**src/rtl/idex_hazard_reg.sv**
```systemverilog
// ID/EX pipeline register with load-use hazard detection.
// Inserts a one-cycle bubble into EX and stalls PC/IF-ID on a load-use dependence.
module idex_hazard_reg #(
  parameter int DATA_W = 32,
  parameter int CNT_W  = 16
) (
  input  logic              clk_i,
  input  logic              rst_i,
  input  logic              hold_i,
  input  logic              flush_i,
  input  logic [4:0]        ID_rs,
  input  logic [4:0]        ID_rt,
  input  logic [4:0]        ID_rd,
  input  logic              ID_use_rt,
  input  logic [DATA_W-1:0] ID_data1,
  input  logic [DATA_W-1:0] ID_data2,
  input  logic [DATA_W-1:0] ID_imm,
  input  logic [7:0]        ID_ctrl,
  output logic [4:0]        IDEX_rs,
  output logic [4:0]        IDEX_rt,
  output logic [4:0]        IDEX_rd,
  output logic [DATA_W-1:0] IDEX_data1,
  output logic [DATA_W-1:0] IDEX_data2,
  output logic [DATA_W-1:0] IDEX_imm,
  output logic [7:0]        IDEX_ctrl,
  output logic              stall_o,
  output logic [CNT_W-1:0]  stall_cnt_o
);

  localparam int MEMREAD = 5;

  logic haz;
  logic rs_hit;
  logic rt_hit;
  logic cnt_full;

  assign rs_hit   = (IDEX_rt == ID_rs);
  assign rt_hit   = ID_use_rt && (IDEX_rt == ID_rt);
  assign haz      = IDEX_ctrl[MEMREAD] && (IDEX_rt != 5'd0)
                    && (rs_hit || rt_hit);
  assign stall_o  = haz | hold_i;
  assign cnt_full = &stall_cnt_o;

  always_ff @(posedge clk_i or posedge rst_i) begin
    if (rst_i) begin
      IDEX_rs     <= '0;
      IDEX_rt     <= '0;
      IDEX_rd     <= '0;
      IDEX_data1  <= '0;
      IDEX_data2  <= '0;
      IDEX_imm    <= '0;
      IDEX_ctrl   <= '0;
      stall_cnt_o <= '0;
    end else if (hold_i) begin
      IDEX_ctrl   <= IDEX_ctrl;
    end else if (flush_i) begin
      // flush wins over a coincident hazard and is not counted
      IDEX_rs     <= ID_rs;
      IDEX_rt     <= ID_rt;
      IDEX_rd     <= ID_rd;
      IDEX_data1  <= ID_data1;
      IDEX_data2  <= ID_data2;
      IDEX_imm    <= ID_imm;
      IDEX_ctrl   <= '0;
    end else if (haz) begin
      IDEX_ctrl   <= '0;
      if (!cnt_full)
        stall_cnt_o <= stall_cnt_o + CNT_W'(1);
    end else begin
      IDEX_rs     <= ID_rs;
      IDEX_rt     <= ID_rt;
      IDEX_rd     <= ID_rd;
      IDEX_data1  <= ID_data1;
      IDEX_data2  <= ID_data2;
      IDEX_imm    <= ID_imm;
      IDEX_ctrl   <= ID_ctrl;
    end
  end

endmodule

```
**config.mk**
```make
export PLATFORM = ihp-sg13g2
export DESIGN_NAME = idex_hazard_reg
export DESIGN_NICKNAME = d
export VERILOG_FILES = /design/src/rtl/idex_hazard_reg.sv
export SDC_FILE = /design/constraint.sdc
export NUM_CORES = 1
export LEC_CHECK = 0
export CAP_MARGIN = 25
export CORE_MARGIN = 17
export CORE_UTILIZATION = 55
export DETAILED_ROUTE_END_ITERATION = 10
export DONT_BUFFER_PORTS = 1
export PLACE_DENSITY = 0.82
export SLEW_MARGIN = 20
export SYNTH_ARGS = -nofsm -noshare
export SYNTH_HDL_FRONTEND = slang
export SYNTH_SLANG_ARGS = --single-unit
```
**constraint.sdc**
```tcl
create_clock -name clk_i -period 2.79 [get_ports clk_i]
set_input_delay 0.279 -clock clk_i [delete_from_list [all_inputs] [get_ports clk_i]]
set_output_delay 0.279 -clock clk_i [all_outputs]
set_load 0.05 [all_outputs]
```
# Word-level counts from Yosys, hierarchy flattened
# Cells that the tools add are included.
[totals]
ff_bits = 135
input_bits = 124
output_inout_bits = 136
wordCells = 38
[classes]
addsub = 1
n_eq_ne = 3
n_mux = 14
n_bitwise = 4
n_reduce_logical = 8
[ops]
columns = ["op", "n"]
rows = [
  ["$mux 32", 6],
  ["$mux 5", 6],
  ["$add 16x1->16 const B", 1],
  ["$mux 8", 2],
  ["$reduce_and 16->1", 1],
  ["$eq 5x5->1", 2],
  ["$reduce_bool 5->1", 1],
  ["$reduce_and 4->1", 1],
  ["$logic_and 1x1->1", 3],
  ["$not 1->1", 3],
  ["$ne 2x2->1 const B", 1],
  ["$reduce_and 2->1", 1],
  ["$logic_or 1x1->1", 1],
  ["$or 1x1->1", 1],
]

# Depth between registers and ports, before layout
# Gate-level depths: netlist of run 1.
[logic_depth]
depth_word = 6
mapped_depth = 9
ltp_nobuf = 5

# Worst setup path before layout of run 1
# Ideal clock, no wire load.
[synth_path]
path_kind = "reg2out"
from = "register IDEX_rt[1]"
to = "output stall_o"
arrival_ps = 1371
t_required_ps = 2511
setup_slack_ps = 1140
stages_incl_launch_ff = 7
path_buffers = 2
cell_sequence = "dfrbpq_1 -> xor2_1 -> nor4_1 -> a22oi_1 -> buf_4 -> buf_1 -> o21ai_1"
[synth_via]
elab_chain_cells = 5
word_cells_on_any_way = 8
classes_between = "eq/ne: 2; bitwise: 1; reduce/logical: 5"
[synth_lines]
columns = ["item", "line_no", "text"]
rows = [
  ["start, declared", "20", "output logic [4:0] IDEX_rt,"],
  ["start signal, assigned", "59", "IDEX_rt <= ID_rt;"],
  ["start signal, assigned", "71", "IDEX_rt <= ID_rt;"],
  ["$eq 5x5->1", "38", "assign rt_hit = ID_use_rt && (IDEX_rt == ID_rt);"],
  ["$logic_and 1x1->1", "38", ""],
  ["$logic_or 1x1->1", "40", "&& (rs_hit || rt_hit);"],
  ["$logic_and 1x1->1 *", "40", ""],
  ["$or 1x1->1 *", "41", "assign stall_o = haz | hold_i;"],
  ["end, declared", "26", "output logic stall_o,"],
]
# Mark *: on every way between the ends. The rest lies on a longest branch, timed or not.

# Worst setup path after layout of run 1
# Ends and elaborated chain as after synthesis.

==> impl_metrics.ini, run 1 <==
[cts]
clk_latency_ns = 0.42
cts_root_buffer = buf_4
cts_sinks = 135
htreeDepth = 5
clk_pin_slew_ns = 0.04
cts.repair.resized = 0
cts_buffer_depth = 3
cts_buffers = 49
postCtsSetupBuffers = 0
cts_tree = built
cts_hold_buf = 101

[routing]
drc = 0
drt_wl_total_um = 25200
avgViaCountPerCell = 6.74
drtIter0Drc = 293
wl_per_cell_um = 43.6
dr.pass1.iters = 4
ant_nets = 0
num_vias = 3905

[outcome]
outcome = complete, but fails checks
failed_checks = max-fanout violations

[pwr]
intPower_mw = 3.85
clock_power_share_pct = 29.0
switching_share_pct = 22.4
p_leak_nw = 459
netSwitchingPower_mw = 1.11
ir_worst_vdd_uv = 7830
p_comb_share_pct = 6.8
pwr-share-seq_pct = 64.2
power_mw = 4.97
powerDensity_mw_per_mm2 = 384

[worst_setup_path]
path_max_fanout = 8
worstPathArrival_ns = 1.95
worstSetupPathType = reg2out
worstSetupStartpointType = flop
crit_path_end_kind = output port
cp.required_ns = 2.51

[global_route]
grt-ovfl-total = 0
antenna_found_initial = 0
track_usage_pct = 11.1
grt_pass1_wl_um = 35400
grt_start_max_net_pins = 17
grt_pass1_vias = 4048

[floorplan]
taps = 0
pin_count = 260
row_count = 35
fp.coreArea_mm2 = 0.0180
die_h_um = 171
fp.dieW_um = 171
start_util_pct = 57.1
die-area_mm2 = 0.0292

[timing]
max_slew_margin_pct = 77.1
setup-tns-final_ns = 0
drv_fanout = 1
period_share_pct = 80.0
hold_viol = 0
fin_crit_ns = 2.23
holdWs_ns = 0.0219
fin_ws_ns = 0.558
setup_viol = 0
maxSlewViolCount = 0
rsz0062_at_grt = no
timing.fmax_mhz = 448
skew_ns = 0.0130
tightest_slew_ns = 0.573

[placement]
pre_cts_ws_ns = 0.714
hpwl_um = 16200
gp_congestion = 0.612
numPortBuffers = 0
dp_cells = 403
place_area_mm2 = 0.0101

[run]
max-cap-violations = 0

[logic_synthesis]
synth_seq_cells = 135
synth.top_cell.area_share_pct = 64.2
synth_top_area_cell = dfrbpq_1
synth_flop_cell = dfrbpq_1
yosysSeqAreaShare_pct = 64.2
synthTopCellsByArea = dfrbpq_1, mux2_1, buf_16
syn_nets = 500
ys_types = 25
synth_area_mm2 = 0.0103
yosys_warnings = 1
postSynthCellCount = 376
avgSynthCellArea_um2 = 27.4

[layout]
fin_area_mm2 = 0.0129
final_common_cell = dfrbpq_1
fin_util_pct = 71.8
fillCellCount = 620
instances_no_fill = 579
syn_to_final_growth_pct = 25.7
antenna_cells = 0
seq_area_mm2 = 0.00661
drive_gt1_share_pct = 9.15
nNetsFinal = 698
multi_input_area_mm2 = 0.00310
final_cell_mix = dfrbpq_1, dlygate4sd3_1, mux2_1

[worst_hold_path]
min_path_type = in2reg
[worst max-delay path, cell delays in order (launching register included)]
cell and delay (ns):
dfrbpq_1 0.39, xor2_1 0.15, nor4_1 0.20, a22oi_1 0.13
buf_1 0.17, o21ai_1 0.49
[routing by layer]
layer | track usage (%) | wire [µm] | vias to the layer above | share of wire, %
Metal1 | - | - | 1833 | -
Metal3 | 16.5 | 10500 | 106 | 42
Metal5 | 0 | 0 | - | 0
Metal2 | 29.1 | 14100 | 1966 | 56
Metal4 | 0.467 | 637 | 0 | 2.5
[cell families (layout without fill, tap and decap cells)]
kind of cell           after synthesis  after routing  synth area share [%]
AO/OA/AOI/OAI                       17             17                  1.55
XOR/XNOR                            22             22                  3.10
buffers and inverters               26            229                  5.71
flip-flops                         135            135                  64.2
multiplexers                       113            113                  19.9
AND/OR/NAND/NOR                     63             63                  5.51
[sequential cells by signal, indices dropped and copies added, names as in the netlist]
| register | flops |
|---|---|
| IDEX_data1 | 32 |
| IDEX_data2 | 32 |
| IDEX_imm | 32 |
| IDEX_rt | 5 |
| IDEX_ctrl | 8 |
| stall_cnt_o | 16 |
| IDEX_rd | 5 |
| IDEX_rs | 5 |
[power by group through the flow]
| stage | sequential (mW) | clock (mW) | combinational [mW] |
|---|---|---|---|
| CTS | 3.19 | 1.42 | 0.306 |
| global route | 3.21 | 1.54 | 0.355 |
| detailed placement | 3.21 | 0 | 0.216 |
| finish | 3.19 | 1.44 | 0.337 |
| floorplan | 3.16 | 0 | 0.210 |
| global placement | 3.21 | 0 | 0.205 |
[synthesized netlist by cell type (5+ instances only)]
cell type / count
nor2_1: 5
o21ai_1: 14
nand2_1: 24
nor3_1: 5
buf_1: 5
nor4_1: 11
inv_1: 6
mux2_1: 113
dfrbpq_1: 135
buf_16: 10
xor2_1: 18
[worst paths after layout]
check                                            start                          end  slack, ns  depth (start not counted)
max                             IDEX_rt[1]$_DFFE_PP0P_                      stall_o       0.56                          5
min                                             hold_i     IDEX_ctrl[7]$_DFFE_PP0N_       0.02                          3
max reg2reg                     IDEX_rt[1]$_DFFE_PP0P_    IDEX_data2[1]$_DFFE_PP0P_       0.68                          8
min reg2reg                stall_cnt_o[10]$_DFFE_PP0P_  stall_cnt_o[10]$_DFFE_PP0P_       0.45                          1
max in group asynchronous                        rst_i     IDEX_imm[13]$_DFFE_PP0P_       1.90                          4
min in group asynchronous                        rst_i      IDEX_imm[3]$_DFFE_PP0P_       0.07                          1
[area by class of cell]
| cell class | count | share of cell area (%) |
|---|---|---|
| Sequential cell | 135 | 51.1 |
| Multi-Input combinational cell | 215 | 23.9 |
| Timing Repair Buffer | 166 | 17.7 |
| Clock buffer | 49 | 6.62 |
| Inverter | 7 | 0.322 |
| Clock inverter | 7 | 0.294 |
(Power assumes the default switching activity.)
==> inputs of run 2 (changes only) <==
--- a/config.mk
+++ b/config.mk
@@ -10,7 +10,7 @@
 export CORE_UTILIZATION = 55
 export DETAILED_ROUTE_END_ITERATION = 10
 export DONT_BUFFER_PORTS = 1
-export PLACE_DENSITY = 0.82
+export PLACE_DENSITY = 0.79
 export SLEW_MARGIN = 20
 export SYNTH_ARGS = -nofsm -noshare
 export SYNTH_HDL_FRONTEND = slang
==> constraint.sdc (replaced) <==
create_clock -name clk_i -period 2.3 [get_ports clk_i]
set_input_delay 0.23 -clock clk_i [delete_from_list [all_inputs] [get_ports clk_i]]
set_output_delay 0.23 -clock clk_i [all_outputs]
set_load 0.05 [all_outputs]
==> impl_metrics.ini, run 2 (synthesis gave the netlist of run 1 again) <==
[global_route]
grt-ovfl-total = 0
grt_pass1_wl_um = 34200
grt_pass1_vias = 4014
antenna_found_initial = 0
track_usage_pct = 10.7
grt_start_max_net_pins = 17

[worst_setup_path]
worstSetupStartpointType = flop
path_max_fanout = 7
worstPathArrival_ns = 2.25
crit_path_end_kind = flop
worstSetupPathType = reg2reg
reg2reg_slack_ns = 0.36
cp.required_ns = 2.61

[timing]
rsz0062_at_grt = no
tightest_slew_ns = 0.601
fin_crit_ns = 1.94
max_slew_margin_pct = 76.0
period_share_pct = 84.5
setup-tns-final_ns = 0
hold_viol = 0
setup_viol = 0
skew_ns = 0.0156
maxSlewViolCount = 0
drv_fanout = 1
timing.fmax_mhz = 514

[outcome]
outcome = complete, but fails checks
failed_checks = max-fanout violations

[cts]
clk_latency_ns = 0.43
postCtsSetupBuffers = 0
htreeDepth = 5
cts_tree = built
cts_sinks = 135
cts.repair.resized = 0
cts_root_buffer = buf_4
clk_pin_slew_ns = 0.04
cts_buffer_depth = 3
cts_buffers = 49
cts_hold_buf = 101

[layout]
top_regs = IDEX_data1 x32, IDEX_data2 x32, IDEX_imm x32
fin_area_mm2 = 0.0131
final_cell_mix = dfrbpq_1, dlygate4sd3_1, mux2_1
antenna_cells = 0
drive_gt1_share_pct = 10.1
syn_to_final_growth_pct = 26.9
final_common_cell = dfrbpq_1
nNetsFinal = 704

[routing]
drc = 0
num_vias = 3864
drt_wl_total_um = 25000
ant_nets = 0
avgViaCountPerCell = 6.61
dr.pass1.iters = 4
drtIter0Drc = 271
wl_per_cell_um = 42.7

[floorplan]
taps = 0
die_h_um = 171
row_count = 35
fp.dieW_um = 171
fp.coreArea_mm2 = 0.0180
die-area_mm2 = 0.0292
start_util_pct = 57.1
pin_count = 260

[pwr]
powerDensity_mw_per_mm2 = 461
p_leak_nw = 445
ir_worst_vdd_uv = 4080

[placement]
numPortBuffers = 0
gp_congestion = 0.597
place_area_mm2 = 0.0102
hpwl_um = 16100

[run]
max-cap-violations = 0

[worst_hold_path]
min_path_type = in2reg
## run 2: cell types whose count changed in the layout (fill, tap and decap cells not counted), sizes merged
| cell | previous run | this run |
|---|---|---|
| dlygate4sd3 | 120 | 122 |
| buf | 95 | 99 |
## run 2: per-layer routing
layer	vias to the layer above	wire length [µm]	global-route usage [%]
Metal1	1848	-	-
Metal2	1916	13600	26.8
Metal3	98	10800	16.8
Metal4	2	578	0.265
Metal5	-	2	0
## run 2: power by group
group | switching [mW] | internal (mW) | total [mW]
registers | 0.480 | 3.37 | 3.85
clock network | 0.699 | 1.04 | 1.74
logic | 0.166 | 0.272 | 0.437
total | 1.34 | 4.68 | 6.03
## run 2: stage by stage
stage | power (mW) | util [%] | instances | setup WS [ns] | hold slack (ns)
2_1_floorplan | 4.09 | - | 376 | 0.683 | 0.335
3_3_place_gp | 4.15 | 56.4 | 406 | 0.500 | 0.334
3_5_place_dp | 4.16 | 56.4 | 406 | 0.471 | 0.340
4_1_cts | 5.96 | 70.5 | 563 | 0.380 | -0.0614
5_1_grt | 6.19 | 72.5 | 585 | 0.191 | 0.0357
6_report | 6.03 | 72.5 | 585 | 0.356 | 0.0441
## run 2: critical path, cell delays in order, from the launching register on
cell and delay (ns):
dfrbpq_1 0.22, xor2_1 0.12, nor4_1 0.17, a22oi_1 0.21
buf_1 0.18, o21ai_1 0.35, o21ai_1 0.15, dlygate4sd3_1 0.42
## run 2: worst paths after layout
| kind | start | to | depth (start not counted) |
|---|---|---|---|
| worst max-delay path | IDEX_rt[3]$_DFFE_PP0P_ | IDEX_ctrl[2]$_DFFE_PP0N_ | 7 |
| worst min-delay path | hold_i | stall_cnt_o[12]$_DFFE_PP0P_ | 3 |
| worst max register to register | IDEX_rt[3]$_DFFE_PP0P_ | IDEX_ctrl[2]$_DFFE_PP0N_ | 7 |
| worst min register to register | IDEX_rt[2]$_DFFE_PP0P_ | IDEX_rt[2]$_DFFE_PP0P_ | 1 |
| max in group asynchronous | rst_i | IDEX_data2[23]$_DFFE_PP0P_ | 5 |
| min in group asynchronous | rst_i | IDEX_data1[7]$_DFFE_PP0P_ | 2 |
## run 2: layout make-up
| class | count | area [µm²] |
|---|---|---|
| multi-input cells | 215 | 3100 |
| clock buffers | 49 | 856 |
| clock inverters | 7 | 38.1 |
| repair buffers | 172 | 2420 |
| flip-flops and latches | 135 | 6610 |
| fillers | 649 | 4960 |
| inverters | 7 | 41.7 |
==> inputs of run 3 (changes only) <==
==> constraint.sdc (replaced) <==
create_clock -name clk_i -period 1.9 [get_ports clk_i]
set_input_delay 0.19 -clock clk_i [delete_from_list [all_inputs] [get_ports clk_i]]
set_output_delay 0.19 -clock clk_i [all_outputs]
set_load 0.05 [all_outputs]
==> impl_metrics.ini, run 3 (synthesis gave the netlist of run 1 again) <==
[outcome]
outcome = complete, but fails checks
failed_checks = max-fanout violations

[global_route]
grt-ovfl-total = 0
grt_pass1_vias = 4080
antenna_found_initial = 0
grt_start_max_net_pins = 17
track_usage_pct = 10.9
grt_pass1_wl_um = 34600

[worst_setup_path]
worstPathArrival_ns = 2.05
worstSetupPathType = reg2reg
path_common_cell = o21ai_1
rr_worst_depth = 7
worstSetupStartpointType = flop
crit_path_end_kind = flop
slowest_delay_ns = 0.40
cp.required_ns = 2.21
cp_cell_sequence = xor2_1, nor4_1, a22oi_1, buf_1, o21ai_1, o21ai_1, dlygate4sd3_1
slowest_stage = dlygate4sd3_1
path_max_fanout = 7

[layout]
top_regs = IDEX_data1 x32, IDEX_data2 x32, IDEX_imm x32
fin_util_pct = 73.1
drive_gt1_share_pct = 10.8
antenna_cells = 0
final_common_cell = dfrbpq_1
syn_to_final_growth_pct = 28.0
final_cell_mix = dfrbpq_1, dlygate4sd3_1, mux2_1
nNetsFinal = 723

[floorplan]
taps = 0
fp.coreArea_mm2 = 0.0180
fp.dieW_um = 171
pin_count = 260
die-area_mm2 = 0.0292
die_h_um = 171
row_count = 35
start_util_pct = 57.1

[cts]
cts.repair.resized = 0
cts_root_buffer = buf_4
cts_sinks = 135
clk_latency_ns = 0.42
cts_tree = built
clk_pin_slew_ns = 0.04
cts_buffer_depth = 3
cts_buffers = 49
htreeDepth = 5

[pwr]
clock_power_share_pct = 28.6
p_comb_share_pct = 7.8
p_leak_nw = 441
netSwitchingPower_mw = 1.60
ir_worst_vdd_uv = 6510
switching_share_pct = 22.0
intPower_mw = 5.67
pwr-share-seq_pct = 63.6
powerDensity_mw_per_mm2 = 552

[timing]
period_share_pct = 91.6
timing.fmax_mhz = 574
max_slew_margin_pct = 83.7
tightest_slew_ns = 0.408
fin_crit_ns = 1.74
holdWs_ns = 0.0635
hold_viol = 0
skew_ns = 0.00945
setup-tns-final_ns = 0
rsz0062_at_grt = no
maxSlewViolCount = 0
fin_ws_ns = 0.159
setup_viol = 0
drv_fanout = 1

[worst_hold_path]
min_path_type = in2reg
hold_path_depth = 4

[placement]
pre_cts_ws_ns = 0.0533
hpwl_um = 16200
numPortBuffers = 0
gp_congestion = 0.603

[routing]
ant_nets = 0
dr.pass1.iters = 4
drt_wl_total_um = 24600
num_vias = 3892
avgViaCountPerCell = 6.44
drtIter0Drc = 203
wl_per_cell_um = 40.8
drc = 0

[run]
max-cap-violations = 0
-- run 3: cell count changes in the layout (fill, tap and decap cells not counted) --
cell / before / now
buf_1: 42 / 55
buf_2: 3 / 11
buf_4: 35 / 36
buf_8: 19 / 16
-- run 3: stage by stage --
stage	area, µm²	cells	power, mW
final	13200	604	7.27
after global placement	10300	421	5.03
after floorplan	10300	376	4.95
after detailed placement	10300	421	5.04
after global routing	13200	604	7.46
after CTS	12800	578	7.20
-- run 3: timing repair --
action,CTS,global route
setup buffers,0,4
hold buffers,101,21
endpoints found under the setup margin,0,30
endpoints found under the hold margin,120,21
-- run 3: worst max-delay path, delay by kind of cell (launching register included) --
kind,cells,cell delay (ns)
compound gates,3,0.61
simple gates,1,0.17
flops,1,0.23
xor+xnor,1,0.12
buf+inv,2,0.50
-- run 3: worst paths after layout --
kind,start,to,slack (ns)
min,flush_i,stall_cnt_o[15]$_DFFE_PP0P_,0.06
max in group asynchronous,rst_i,IDEX_ctrl[3]$_DFFE_PP0N_,1.28
max reg2reg,IDEX_rt[1]$_DFFE_PP0P_,IDEX_ctrl[3]$_DFFE_PP0N_,0.16
min reg2reg,IDEX_rt[2]$_DFFE_PP0P_,IDEX_rt[2]$_DFFE_PP0P_,0.39
max,IDEX_rt[1]$_DFFE_PP0P_,IDEX_ctrl[3]$_DFFE_PP0N_,0.16
min in group asynchronous,rst_i,IDEX_imm[26]$_DFFE_PP0P_,0.08
-- run 3: power groups by stage --
stage               clock, mW  sequential [mW]  combinational (mW)
floorplan                   0             4.64               0.309
global placement            0             4.66               0.372
global route             2.21             4.65               0.601
CTS                      2.06             4.63               0.518
detailed placement          0             4.66               0.387
finish                   2.08             4.62               0.567
-- run 3: final cells by class --
type,count,area (µm²)
multi-input combinational,215,3100
timing repair buffer,191,2530
fill,644,4850
clock buffer,49,856
inverter,7,41.7
sequential,135,6610
clock inverter,7,38.1
-- run 3: routing by layer --
| metal | GRT usage (%) | vias to the layer above | routed length, µm |
|---|---|---|---|
| Metal1 | - | 1885 | - |
| Metal2 | 27.1 | 1936 | 13300 |
| Metal3 | 17.4 | 71 | 10800 |
| Metal4 | 0.0623 | 0 | 516 |
| Metal5 | 0 | - | 0 |
